<file path="src/rtl/uart_rx_oversample.sv">
// uart_rx_oversample: oversampling UART 8N1 receiver; define UART_RX_PARITY_EN for 8E1 with parity_err
module uart_rx_oversample #(
    parameter int clock_frequency = 1000000,
    parameter int baud_rate       = 9600,
    parameter int OVERSAMPLE      = 16
) (
    input  logic       clk,
    input  logic       rst,
    input  logic       rx,
    output logic [7:0] dout,
    output logic       donerx,
    output logic       frame_err,
    output logic       parity_err,
    output logic       busy
);
    localparam int DIV = clock_frequency / (baud_rate * OVERSAMPLE);
    localparam int DW = $clog2(DIV + 1);
    localparam int TW = $clog2(OVERSAMPLE);
    localparam logic [DW-1:0] DLAST = DW'(DIV - 1);
    localparam logic [TW-1:0] HALF = TW'(OVERSAMPLE / 2 - 1);
    localparam logic [TW-1:0] LAST = TW'(OVERSAMPLE - 1);
    typedef enum logic [2:0] {S_IDLE, S_START, S_DATA, S_PARITY, S_STOP} state_t;
    state_t        state_q;
    logic [DW-1:0] div_q, div_d;
    logic          tick;
    logic          rx_meta_q, rx_s_q, rx_prev_q;
    logic [TW-1:0] tick_cnt_q;
    logic [2:0]    bit_cnt_q;
    logic [7:0]    shreg_q, dout_q;
    logic          donerx_q, frame_err_q, busy_q;
`ifdef UART_RX_PARITY_EN
    logic          parity_err_q, par_bad_q;
    assign parity_err = parity_err_q;
`else
    assign parity_err = 1'b0;
`endif
    assign dout      = dout_q;
    assign donerx    = donerx_q;
    assign frame_err = frame_err_q;
    assign busy      = busy_q;
    // free-running tick divider: one tick every DIV clocks
    always_comb begin
        tick  = div_q == DLAST;
        div_d = tick ? '0 : div_q + DW'(1);
    end
    // divider register
    always_ff @(posedge clk) begin
        if (rst) div_q <= '0;
        else div_q <= div_d;
    end
    // two-flop synchroniser; rx_prev holds the previous tick's sample for edge detection
    always_ff @(posedge clk) begin
        if (rst) begin
            rx_meta_q <= 1'b1;
            rx_s_q    <= 1'b1;
            rx_prev_q <= 1'b1;
        end else begin
            rx_meta_q <= rx;
            rx_s_q    <= rx_meta_q;
            if (tick) rx_prev_q <= rx_s_q;
        end
    end
    // receive FSM with registered byte, strobes and busy
    always_ff @(posedge clk) begin
        if (rst) begin
            state_q      <= S_IDLE;
            tick_cnt_q   <= '0;
            bit_cnt_q    <= '0;
            shreg_q      <= '0;
            dout_q       <= '0;
            donerx_q     <= 1'b0;
            frame_err_q  <= 1'b0;
            busy_q       <= 1'b0;
`ifdef UART_RX_PARITY_EN
            parity_err_q <= 1'b0;
            par_bad_q    <= 1'b0;
`endif
        end else begin
            donerx_q    <= 1'b0;
            frame_err_q <= 1'b0;
`ifdef UART_RX_PARITY_EN
            parity_err_q <= 1'b0;
`endif
            if (tick) begin
                case (state_q)
                    S_IDLE: begin
                        if (rx_prev_q && !rx_s_q) begin
                            state_q    <= S_START;
                            tick_cnt_q <= '0;
                            busy_q     <= 1'b1;
                        end
                    end
                    S_START: begin
                        if (tick_cnt_q == HALF) begin
                            tick_cnt_q <= '0;
                            bit_cnt_q  <= '0;
                            state_q    <= rx_s_q ? S_IDLE : S_DATA;
                            busy_q     <= !rx_s_q;
                        end else tick_cnt_q <= tick_cnt_q + TW'(1);
                    end
                    S_DATA: begin
                        if (tick_cnt_q == LAST) begin
                            tick_cnt_q <= '0;
                            shreg_q    <= {rx_s_q, shreg_q[7:1]};
                            bit_cnt_q  <= bit_cnt_q + 3'd1;
`ifdef UART_RX_PARITY_EN
                            if (bit_cnt_q == 3'd7) state_q <= S_PARITY;
`else
                            if (bit_cnt_q == 3'd7) state_q <= S_STOP;
`endif
                        end else tick_cnt_q <= tick_cnt_q + TW'(1);
                    end
`ifdef UART_RX_PARITY_EN
                    S_PARITY: begin
                        if (tick_cnt_q == LAST) begin
                            tick_cnt_q <= '0;
                            par_bad_q  <= rx_s_q ^ (^shreg_q);
                            state_q    <= S_STOP;
                        end else tick_cnt_q <= tick_cnt_q + TW'(1);
                    end
`endif
                    S_STOP: begin
                        if (tick_cnt_q == LAST) begin
                            tick_cnt_q <= '0;
                            state_q    <= S_IDLE;
                            busy_q     <= 1'b0;
                            if (rx_s_q) begin
                                dout_q   <= shreg_q;
                                donerx_q <= 1'b1;
                            end else frame_err_q <= 1'b1;
`ifdef UART_RX_PARITY_EN
                            parity_err_q <= par_bad_q;
`endif
                        end else tick_cnt_q <= tick_cnt_q + TW'(1);
                    end
                    default: state_q <= S_IDLE;
                endcase
            end
        end
    end
endmodule

</file>
<file path="config.mk">
export PLATFORM = ihp-sg13g2
export DESIGN_NAME = uart_rx_oversample
export DESIGN_NICKNAME = d
export VERILOG_FILES = /design/src/rtl/uart_rx_oversample.sv
export SDC_FILE = /design/constraint.sdc
export NUM_CORES = 1
export LEC_CHECK = 0
export BUFFER_PORTS_ARGS = -buffer_cell sg13g2_buf_1
export CORE_ASPECT_RATIO = 1.1
export CORE_MARGIN = 25
export CORE_UTILIZATION = 55
export CTS_CLUSTER_SIZE = 6
export DETAILED_ROUTE_END_ITERATION = 12
export PLACE_DENSITY = 0.77
export SYNTH_ARGS = -nofsm -noshare
export SYNTH_HDL_FRONTEND = slang
export SYNTH_SLANG_ARGS = --single-unit
</file>
<file path="constraint.sdc">
create_clock -name clk -period 1.58 [get_ports clk]
set_input_delay 0.079 -clock clk [delete_from_list [all_inputs] [get_ports clk]]
set_output_delay 0.079 -clock clk [all_outputs]
set_load 0.01 [all_outputs]
</file>
==> results of run 1 <==
[area by class of cell]
class	count	share of cell area
timing repair buffer	24	0.0482
inverter	6	0.00904
clock buffer	9	0.0361
multi-input combinational	140	0.352
tie	36	0.0723
clock inverter	5	0.00753
sequential	35	0.474
[layer usage]
| metal | share of wire | up-vias |
|---|---|---|
| Metal1 | - | 769 |
| Metal2 | 0.60 | 626 |
| Metal3 | 0.39 | 20 |
| Metal4 | 0.016 | 0 |
| Metal5 | 0 | - |
[through the flow]
step                      hold WS [ns]  instance area [um^2]  utilization
after floorplan                  0.184                  3370            -
after global placement           0.248                  3460        0.644
after detailed placement         0.250                  3460        0.644
after CTS                       0.0218                  3610        0.673
after global routing            0.0102                  3610        0.673
final                           0.0271                  3610        0.673
[cells by family after synthesis]
kind of cell	count (synthesis)
other	2
buffers and inverters	18
flip-flops	35
AO/OA/AOI/OAI	45
multiplexers	1
AND/OR/NAND/NOR	94
[path summary, 6_finish.rpt]
kind	start	end	slack [ns]	cells after the start
setup / recovery	tick_cnt_q[0]	state_q[2]	0.23	5
hold / removal	rx	rx_meta_q	0.03	2
setup reg to reg	tick_cnt_q[0]	state_q[2]	0.23	5
hold reg to reg	rx_meta_q	rx_s_q	0.29	1
[sequential cells by signal, summed over array words and instances (netlist names)]
register and count:
bit_cnt_q 3, busy 1, div_q 3, donerx 1
dout 8, frame_err 1, rx_meta_q 1, rx_prev_q 1
rx_s_q 1, shreg_q 8, state_q 3, tick_cnt_q 4
[report_power, final]
part | internal [W] | switching (W)
Combinational | 0.00000765 | 0.0000224
Sequential | 0.00120 | 0.00000423
Clock | 0.000218 | 0.000205
[cell usage in the layout (no fill, tap or decap)]
cell type,n
nand2_1,36
dfrbpq_1,35
tiehi,35
a21oi_1,32
buf_1,24
inv_1,11
nor2_1,9
o21ai_1,9
buf_4,9
nand2b_1,8
nand3_1,8
nor3_1,4
and2_1,4
or2_1,4
and4_1,4
nand4_1,3
a21o_1,3
nor4_1,3
nor2b_1,3
nand3b_1,2
nor2_2,1
and3_1,1
a221oi_1,1
or3_2,1
or2_2,1
or4_1,1
nand2_2,1
mux2_1,1
tielo,1
[worst reg2reg max path, stage by stage, from the launching register on]
cell      delay [ns]
dfrbpq_1        0.23
nand3_1         0.19
or2_1           0.16
a221oi_1        0.38
a21o_1          0.21
a21oi_1         0.07
==> impl_metrics.yaml, run 1 <==
logic_synthesis:
  synthTopCellsByCount: "nand2_1, dfrbpq_1, a21oi_1"
  netlist_area_mm2: 0.00313
  synth_top_cell_area_share: 0.548
  synth-xor-area-share: 0
  ys_seq_elements: 35
  ys_types: 29
  ys_seq_area_frac: 0.548
  synth_comb_area_leader: "simple AND/OR/NAND/NOR gates"
  synth_area_leaders: "dfrbpq_1, a21oi_1, nand2_1"
  syn_avg_cell_area_um2: 16.0
  synth_mux_area_frac: 0.00580
  synthCells: 195
  yosys.area.top_type: "dfrbpq_1"
  ys.flop_type: "dfrbpq_1"
  synth-compound-area-share: 0.136
  synth_simple_gate_area_frac: 0.266
  yosys_warnings: 1
  synth.most_common_cell: "nand2_1"
grt:
  grt_pass1_vias: 1445
  antenna_found_initial: 0
  grt_max_degree: 9
  metal4_usage: 0
  use_metal3: 0.0682
  grt_pass1_wl_um: 8160
  grt_overflow: 0
  grt_util_metal2: 0.128
  busiest_layer: "Metal2"
  track_usage: 0.0472
status:
  status: "finished clean"
critical_path:
  max_stage_delay_ns: 0.38
  crit_path_top_delay_cell: "a221oi_1"
  cp-start-kind: "flop"
  crit_family: "compound AO/OA/AOI/OAI gates"
  crit_path_cell_trace: "nand3_1 > or2_1 > a221oi_1 > a21o_1 > a21oi_1"
  worstPathArrival_ns: 1.45
  cp_data_required_time_ns: 1.68
  cp_max_fo: 7
  cp-end-kind: "flop"
  critPathBufInv: 0
  crit_type: "flop to flop"
die:
  core_area_mm2: 0.00537
  nWellTaps: 0
  io_pins: 15
  die_h_um: 129
  die_w_um: 122
  start_util: 0.582
  rows: 20
  die-area_mm2: 0.0157
timing:
  hold_viol_final: 0
  setup_viol: 0
  rsz0062_at_grt: "no"
  fmax_ghz: 0.739
  fin_crit_sh: 0.856
  fin_crit_ns: 1.35
  worst_pin_slew_ns: 0.429
  finClkSkew_ns: 0.00590
  drv_fanout: 0
  relSlewSlack: 0.829
  maxSlewViolCount: 0
  fin_ws_ns: 0.227
  setup_tns_ns: 0
place:
  dpl.cell_count: 241
  port_buffers: 13
  place_congestion: 0.453
  place_ws_ns: 0.260
  hpwl_um: 3790
finish:
  fillers: 263
  diodes: 0
  multi_input_area_mm2: 0.00127
  fin_nets: 255
  seq_area_mm2: 0.00171
  area_growth_pct: 15.5
  drive_above_1_share: 0.0510
  final-instance-count-excl-fill: 255
routing:
  drcViolationCount: 0
  viasPerCell: 5.55
  wl_metal2_um: 2920
  wl_metal4_um: 78
  vias: 1415
  drt_pass1_iterations: 4
  drt-wirelength-per-cell_um: 19.2
  wl_metal3_um: 1900
  wl_um: 4900
  ant_nets: 0
  drt_iter0_markers: 128
clocking:
  clk_latency_ns: 0.22
  cts_hold_repair.buffers: 0
  cts_buffer_depth: 2
  cts_tree: "done"
  clockRootBuffer: "buf_4"
  clkTransAtPathRegs_ns: 0.04
  cts_buffers: 9
  cts_resized: 0
  htreeDepth: 3
  post-cts-setup-buffer-count: 0
  clock-sinks: 35
run:
  maxCapViolCount: 0
power_and_ir_drop:
  ir_drop_mv: 2.23
  p_leak_nw: 125
  power_w: 0.00165
  p_per_area_mw_per_mm2: 457
worst_hold_path:
  hold_path_class: "input pin to flop"
(Power assumes the default switching activity.)
==> run 2, diff against run 1 <==
--- a/config.mk
+++ b/config.mk
@@ -6,7 +6,6 @@
 export NUM_CORES = 1
 export LEC_CHECK = 0
 export BUFFER_PORTS_ARGS = -buffer_cell sg13g2_buf_1
-export CORE_ASPECT_RATIO = 1.1
 export CORE_MARGIN = 25
 export CORE_UTILIZATION = 55
 export CTS_CLUSTER_SIZE = 6
==> impl_metrics.yaml, run 2 (same netlist as run 1, synthesis figures left out) <==
status:
  status: "finished clean"
timing:
  fmax_ghz: 0.752
  worst_pin_slew_ns: 0.427
  rsz0062_at_grt: "no"
  hold_viol_final: 0
  maxSlewViolCount: 0
  setup_viol: 0
  fin_crit_sh: 0.842
  finClkSkew_ns: 0.00674
  holdWs_ns: 0.0235
  relSlewSlack: 0.830
  setup_tns_ns: 0
  fin_crit_ns: 1.33
  drv_fanout: 0
worst_hold_path:
  min_to: "rx_meta_q"
  hold_path_class: "input pin to flop"
  hold_start: "rx"
  whs_path_depth: 2
critical_path:
  rr_worst_depth: 5
  r2r_start: "tick_cnt_q[0]"
  cp-start-kind: "flop"
  crit_path_top_delay_cell: "a221oi_1"
  max_stage_delay_ns: 0.37
  cp-end-kind: "flop"
  reg2reg_slack_ns: 0.25
  crit_path_cell_trace: "nand3_1 > or2_1 > a221oi_1 > a21o_1 > a21oi_1"
  r2r-end: "state_q[2]"
  crit_cells: 5
  worstPathArrival_ns: 1.43
  cp_max_fo: 7
  cp_data_required_time_ns: 1.68
  critPathBufInv: 0
  crit_type: "flop to flop"
  crit_family: "compound AO/OA/AOI/OAI gates"
routing:
  drt_iter0_markers: 164
  vias: 1383
  drt_pass1_iterations: 4
  drcViolationCount: 0
  wl_metal2_um: 2470
  wl_um: 4550
  wl_metal4_um: 141
  wl_metal3_um: 1930
  ant_nets: 0
  viasPerCell: 5.44
  drt-wirelength-per-cell_um: 17.9
grt:
  grt_overflow: 0
  track_usage: 0.0441
  grt_pass1_vias: 1412
  antenna_found_initial: 0
  grt_pass1_wl_um: 7940
  grt_max_degree: 9
clocking:
  cts_hold_repair.buffers: 0
  clock-sinks: 35
  clk_latency_ns: 0.22
  htreeDepth: 3
  cts_buffers: 9
  cts_resized: 0
  clkTransAtPathRegs_ns: 0.04
  cts_tree: "done"
  clockRootBuffer: "buf_4"
  post-cts-setup-buffer-count: 0
  cts_buffer_depth: 2
die:
  die_h_um: 125
  die_w_um: 125
  nWellTaps: 0
  core_area_mm2: 0.00538
  rows: 19
  start_util: 0.582
  io_pins: 15
  die-area_mm2: 0.0157
power_and_ir_drop:
  ir_drop_mv: 3.63
  p_per_area_mw_per_mm2: 456
  p_leak_nw: 127
finish:
  final_cell_mix: "nand2_1, dfrbpq_1, tiehi"
  final_common_cell: "nand2_1"
  drive_above_1_share: 0.0551
  fin_nets: 254
  diodes: 0
  area_growth_pct: 15.4
place:
  port_buffers: 13
  hpwl_um: 3510
  place_congestion: 0.491
run:
  maxCapViolCount: 0
[run 2: cell types whose count changed in the layout (fill, tap and decap cells not counted), sizes merged]
cell  delta
buf      -1
[run 2: routing by layer]
| metal | track usage | up-vias | share of wire |
|---|---|---|---|
| Metal3 | 0.0686 | 26 | 0.42 |
| Metal1 | - | 770 | - |
| Metal5 | 0 | - | 0 |
| Metal4 | 0.000883 | 0 | 0.031 |
| Metal2 | 0.112 | 587 | 0.54 |
[run 2: area by class of cell]
| class | count | area (um^2) |
|---|---|---|
| Clock buffer | 9 | 131 |
| Clock inverter | 5 | 27.2 |
| Fill cell | 258 | 1770 |
| Inverter | 6 | 32.7 |
| Multi-Input combinational cell | 140 | 1270 |
| Sequential cell | 35 | 1710 |
| Tie cell | 36 | 261 |
| Timing Repair Buffer | 23 | 169 |
[run 2: metrics by stage]
step                      power (W)  instances  utilization  setup WS, ns  area (um^2)
after floorplan             0.00124        229            -         0.430         3370
after global placement      0.00124        240        0.642         0.307         3450
after detailed placement    0.00124        240        0.642         0.272         3450
after CTS                   0.00166        254        0.671         0.262         3610
after global routing        0.00172        254        0.671         0.129         3610
final                       0.00165        254        0.671         0.250         3610
[run 2: report_power, final]
part | switching (W) | total, W | internal [W]
Clock | 0.000199 | 0.000417 | 0.000218
Sequential | 0.00000410 | 0.00120 | 0.00120
Combinational | 0.0000223 | 0.0000298 | 0.00000754
Total | 0.000226 | 0.00165 | 0.00142
[run 2: worst max path at each step]
| stage | slack, ns | from | end |
|---|---|---|---|
| after floorplan | 0.43 | tick_cnt_q[0] | state_q[2] |
| after global placement | 0.31 | tick_cnt_q[0] | state_q[2] |
| after detailed placement | 0.27 | tick_cnt_q[0] | busy |
| after CTS | 0.26 | tick_cnt_q[0] | state_q[2] |
| after global routing | 0.13 | tick_cnt_q[0] | state_q[2] |
| final | 0.25 | tick_cnt_q[0] | state_q[2] |
==> run 3, diff against run 2 <==
==> constraint.sdc (replaced) <==
create_clock -name clk -period 1.3 [get_ports clk]
set_input_delay 0.065 -clock clk [delete_from_list [all_inputs] [get_ports clk]]
set_output_delay 0.065 -clock clk [all_outputs]
set_load 0.01 [all_outputs]
==> impl_metrics.yaml, run 3 (same netlist as run 1, synthesis figures left out) <==
clocking:
  clockRootBuffer: "buf_4"
  clock-sinks: 35
  cts_buffers: 9
  cts_buffer_depth: 2
  htreeDepth: 3
  cts_tree: "done"
  clk_latency_ns: 0.22
  clkTransAtPathRegs_ns: 0.04
critical_path:
  max_stage_delay_ns: 0.22
  crit_type: "flop to flop"
  worstPathArrival_ns: 1.29
  crit_path_cell_trace: "nand3b_1 > buf_4 > nor2_2 > nand4_1 > buf_1 > nand2_1 > a21oi_1"
  cp-start-kind: "flop"
  cp-end-kind: "flop"
  cp_data_required_time_ns: 1.39
  cp_max_fo: 7
  crit_path_top_delay_cell: "dfrbpq_1"
timing:
  rsz0062_at_grt: "no"
  worst_pin_slew_ns: 0.231
  drv_fanout: 0
  fin_crit_ns: 1.20
  setup_tns_ns: 0
  maxSlewViolCount: 0
  finClkSkew_ns: 0.00325
  fin_crit_sh: 0.920
  fmax_ghz: 0.836
  setup_viol: 0
  relSlewSlack: 0.908
  hold_viol_final: 0
grt:
  grt_pass1_vias: 1452
  track_usage: 0.0482
  antenna_found_initial: 0
  grt_max_degree: 9
  grt_pass1_wl_um: 8550
  grt_overflow: 0
die:
  start_util: 0.582
  core_area_mm2: 0.00538
  die-area_mm2: 0.0157
  nWellTaps: 0
  rows: 19
  die_h_um: 125
  io_pins: 15
  die_w_um: 125
finish:
  seq_area_mm2: 0.00171
  area_growth_pct: 18.4
  fillers: 276
  final_common_cell: "nand2_1"
  fin_nets: 263
  diodes: 0
  final-instance-count-excl-fill: 263
  drive_above_1_share: 0.0646
  final_cell_mix: "nand2_1, dfrbpq_1, tiehi"
  multi_input_area_mm2: 0.00128
  utilization: 0.689
routing:
  viasPerCell: 5.56
  ant_nets: 0
  drcViolationCount: 0
  drt_iter0_markers: 150
  drt_pass1_iterations: 4
  drt-wirelength-per-cell_um: 19.2
  wl_um: 5040
  vias: 1462
power_and_ir_drop:
  switching_share: 0.138
  pwr-share-seq: 0.726
  p_leak_nw: 116
  p_per_area_mw_per_mm2: 542
  netSwitchingPower_w: 0.000278
  ir_drop_mv: 7.74
  p_int_w: 0.00173
  p_comb_frac: 0.020
  power.share.clock: 0.254
place:
  port_buffers: 13
  dpl.cell_count: 245
  hpwl_um: 3870
  place_congestion: 0.490
worst_hold_path:
  hold_path_class: "input pin to flop"
run:
  maxCapViolCount: 0
status:
  status: "finished clean"
## run 3: metal layers
layer   wire (um)  track usage  vias up  part of all wire
Metal1          -            -      788                 -
Metal2       2760        0.127      644              0.55
Metal3       2130       0.0719       30              0.42
Metal4        142            0        0             0.028
Metal5          0            0        -                 0
## run 3: critical path: cells and delay by family (launching register included)
| kind | cells | cell delay [ns] |
|---|---|---|
| buffers and inverters | 2 | 0.30 |
| AO/OA/AOI/OAI | 1 | 0.06 |
| flip-flops | 1 | 0.22 |
| AND/OR/NAND/NOR | 4 | 0.49 |
## run 3: what timing repair did
action / in CTS / in global routing
hold buffers: 0 / 1
endpoints found under the hold margin: 0 / 1
setup endpoints to repair: 0 / 16
gates resized for setup: 0 / 1
setup buffers: 0 / 3
## run 3: per-stage QoR
stage	cell area (um^2)	hold slack (ns)	power (W)	worst slack [ns]
floorplan	3370	0.170	0.00150	0.150
global placement	3490	0.230	0.00151	0.0703
detailed placement	3490	0.233	0.00151	0.0133
CTS	3640	0.00326	0.00203	0.00419
global route	3710	0.0881	0.00209	0.000981
finish	3710	0.0822	0.00201	0.104
## run 3: cell type report
| cell class | count | area share |
|---|---|---|
| timing repair buffer | 32 | 0.0695 |
| clock buffer | 9 | 0.0353 |
| tie | 36 | 0.0705 |
| clock inverter | 5 | 0.00735 |
| inverter | 6 | 0.00881 |
| sequential | 35 | 0.463 |
| multi-input combinational | 140 | 0.346 |
## run 3: final timing paths
kind              startpoint      end  slack [ns]  cells past startpoint
setup reg to reg    div_q[0]  dout[1]        0.10                      7
hold reg to reg    rx_meta_q   rx_s_q        0.29                      1
hold / removal           rst     busy        0.08                      2
setup / recovery    div_q[0]  dout[1]        0.10                      7
## run 3: power groups by stage
stage	sequential [W]	clock [W]	combinational [W]
2_1_floorplan	0.00147	0	0.0000284
3_3_place_gp	0.00147	0	0.0000348
3_5_place_dp	0.00147	0	0.0000353
4_1_cts	0.00146	0.000532	0.0000354
5_1_grt	0.00146	0.000585	0.0000462
6_report	0.00146	0.000509	0.0000398
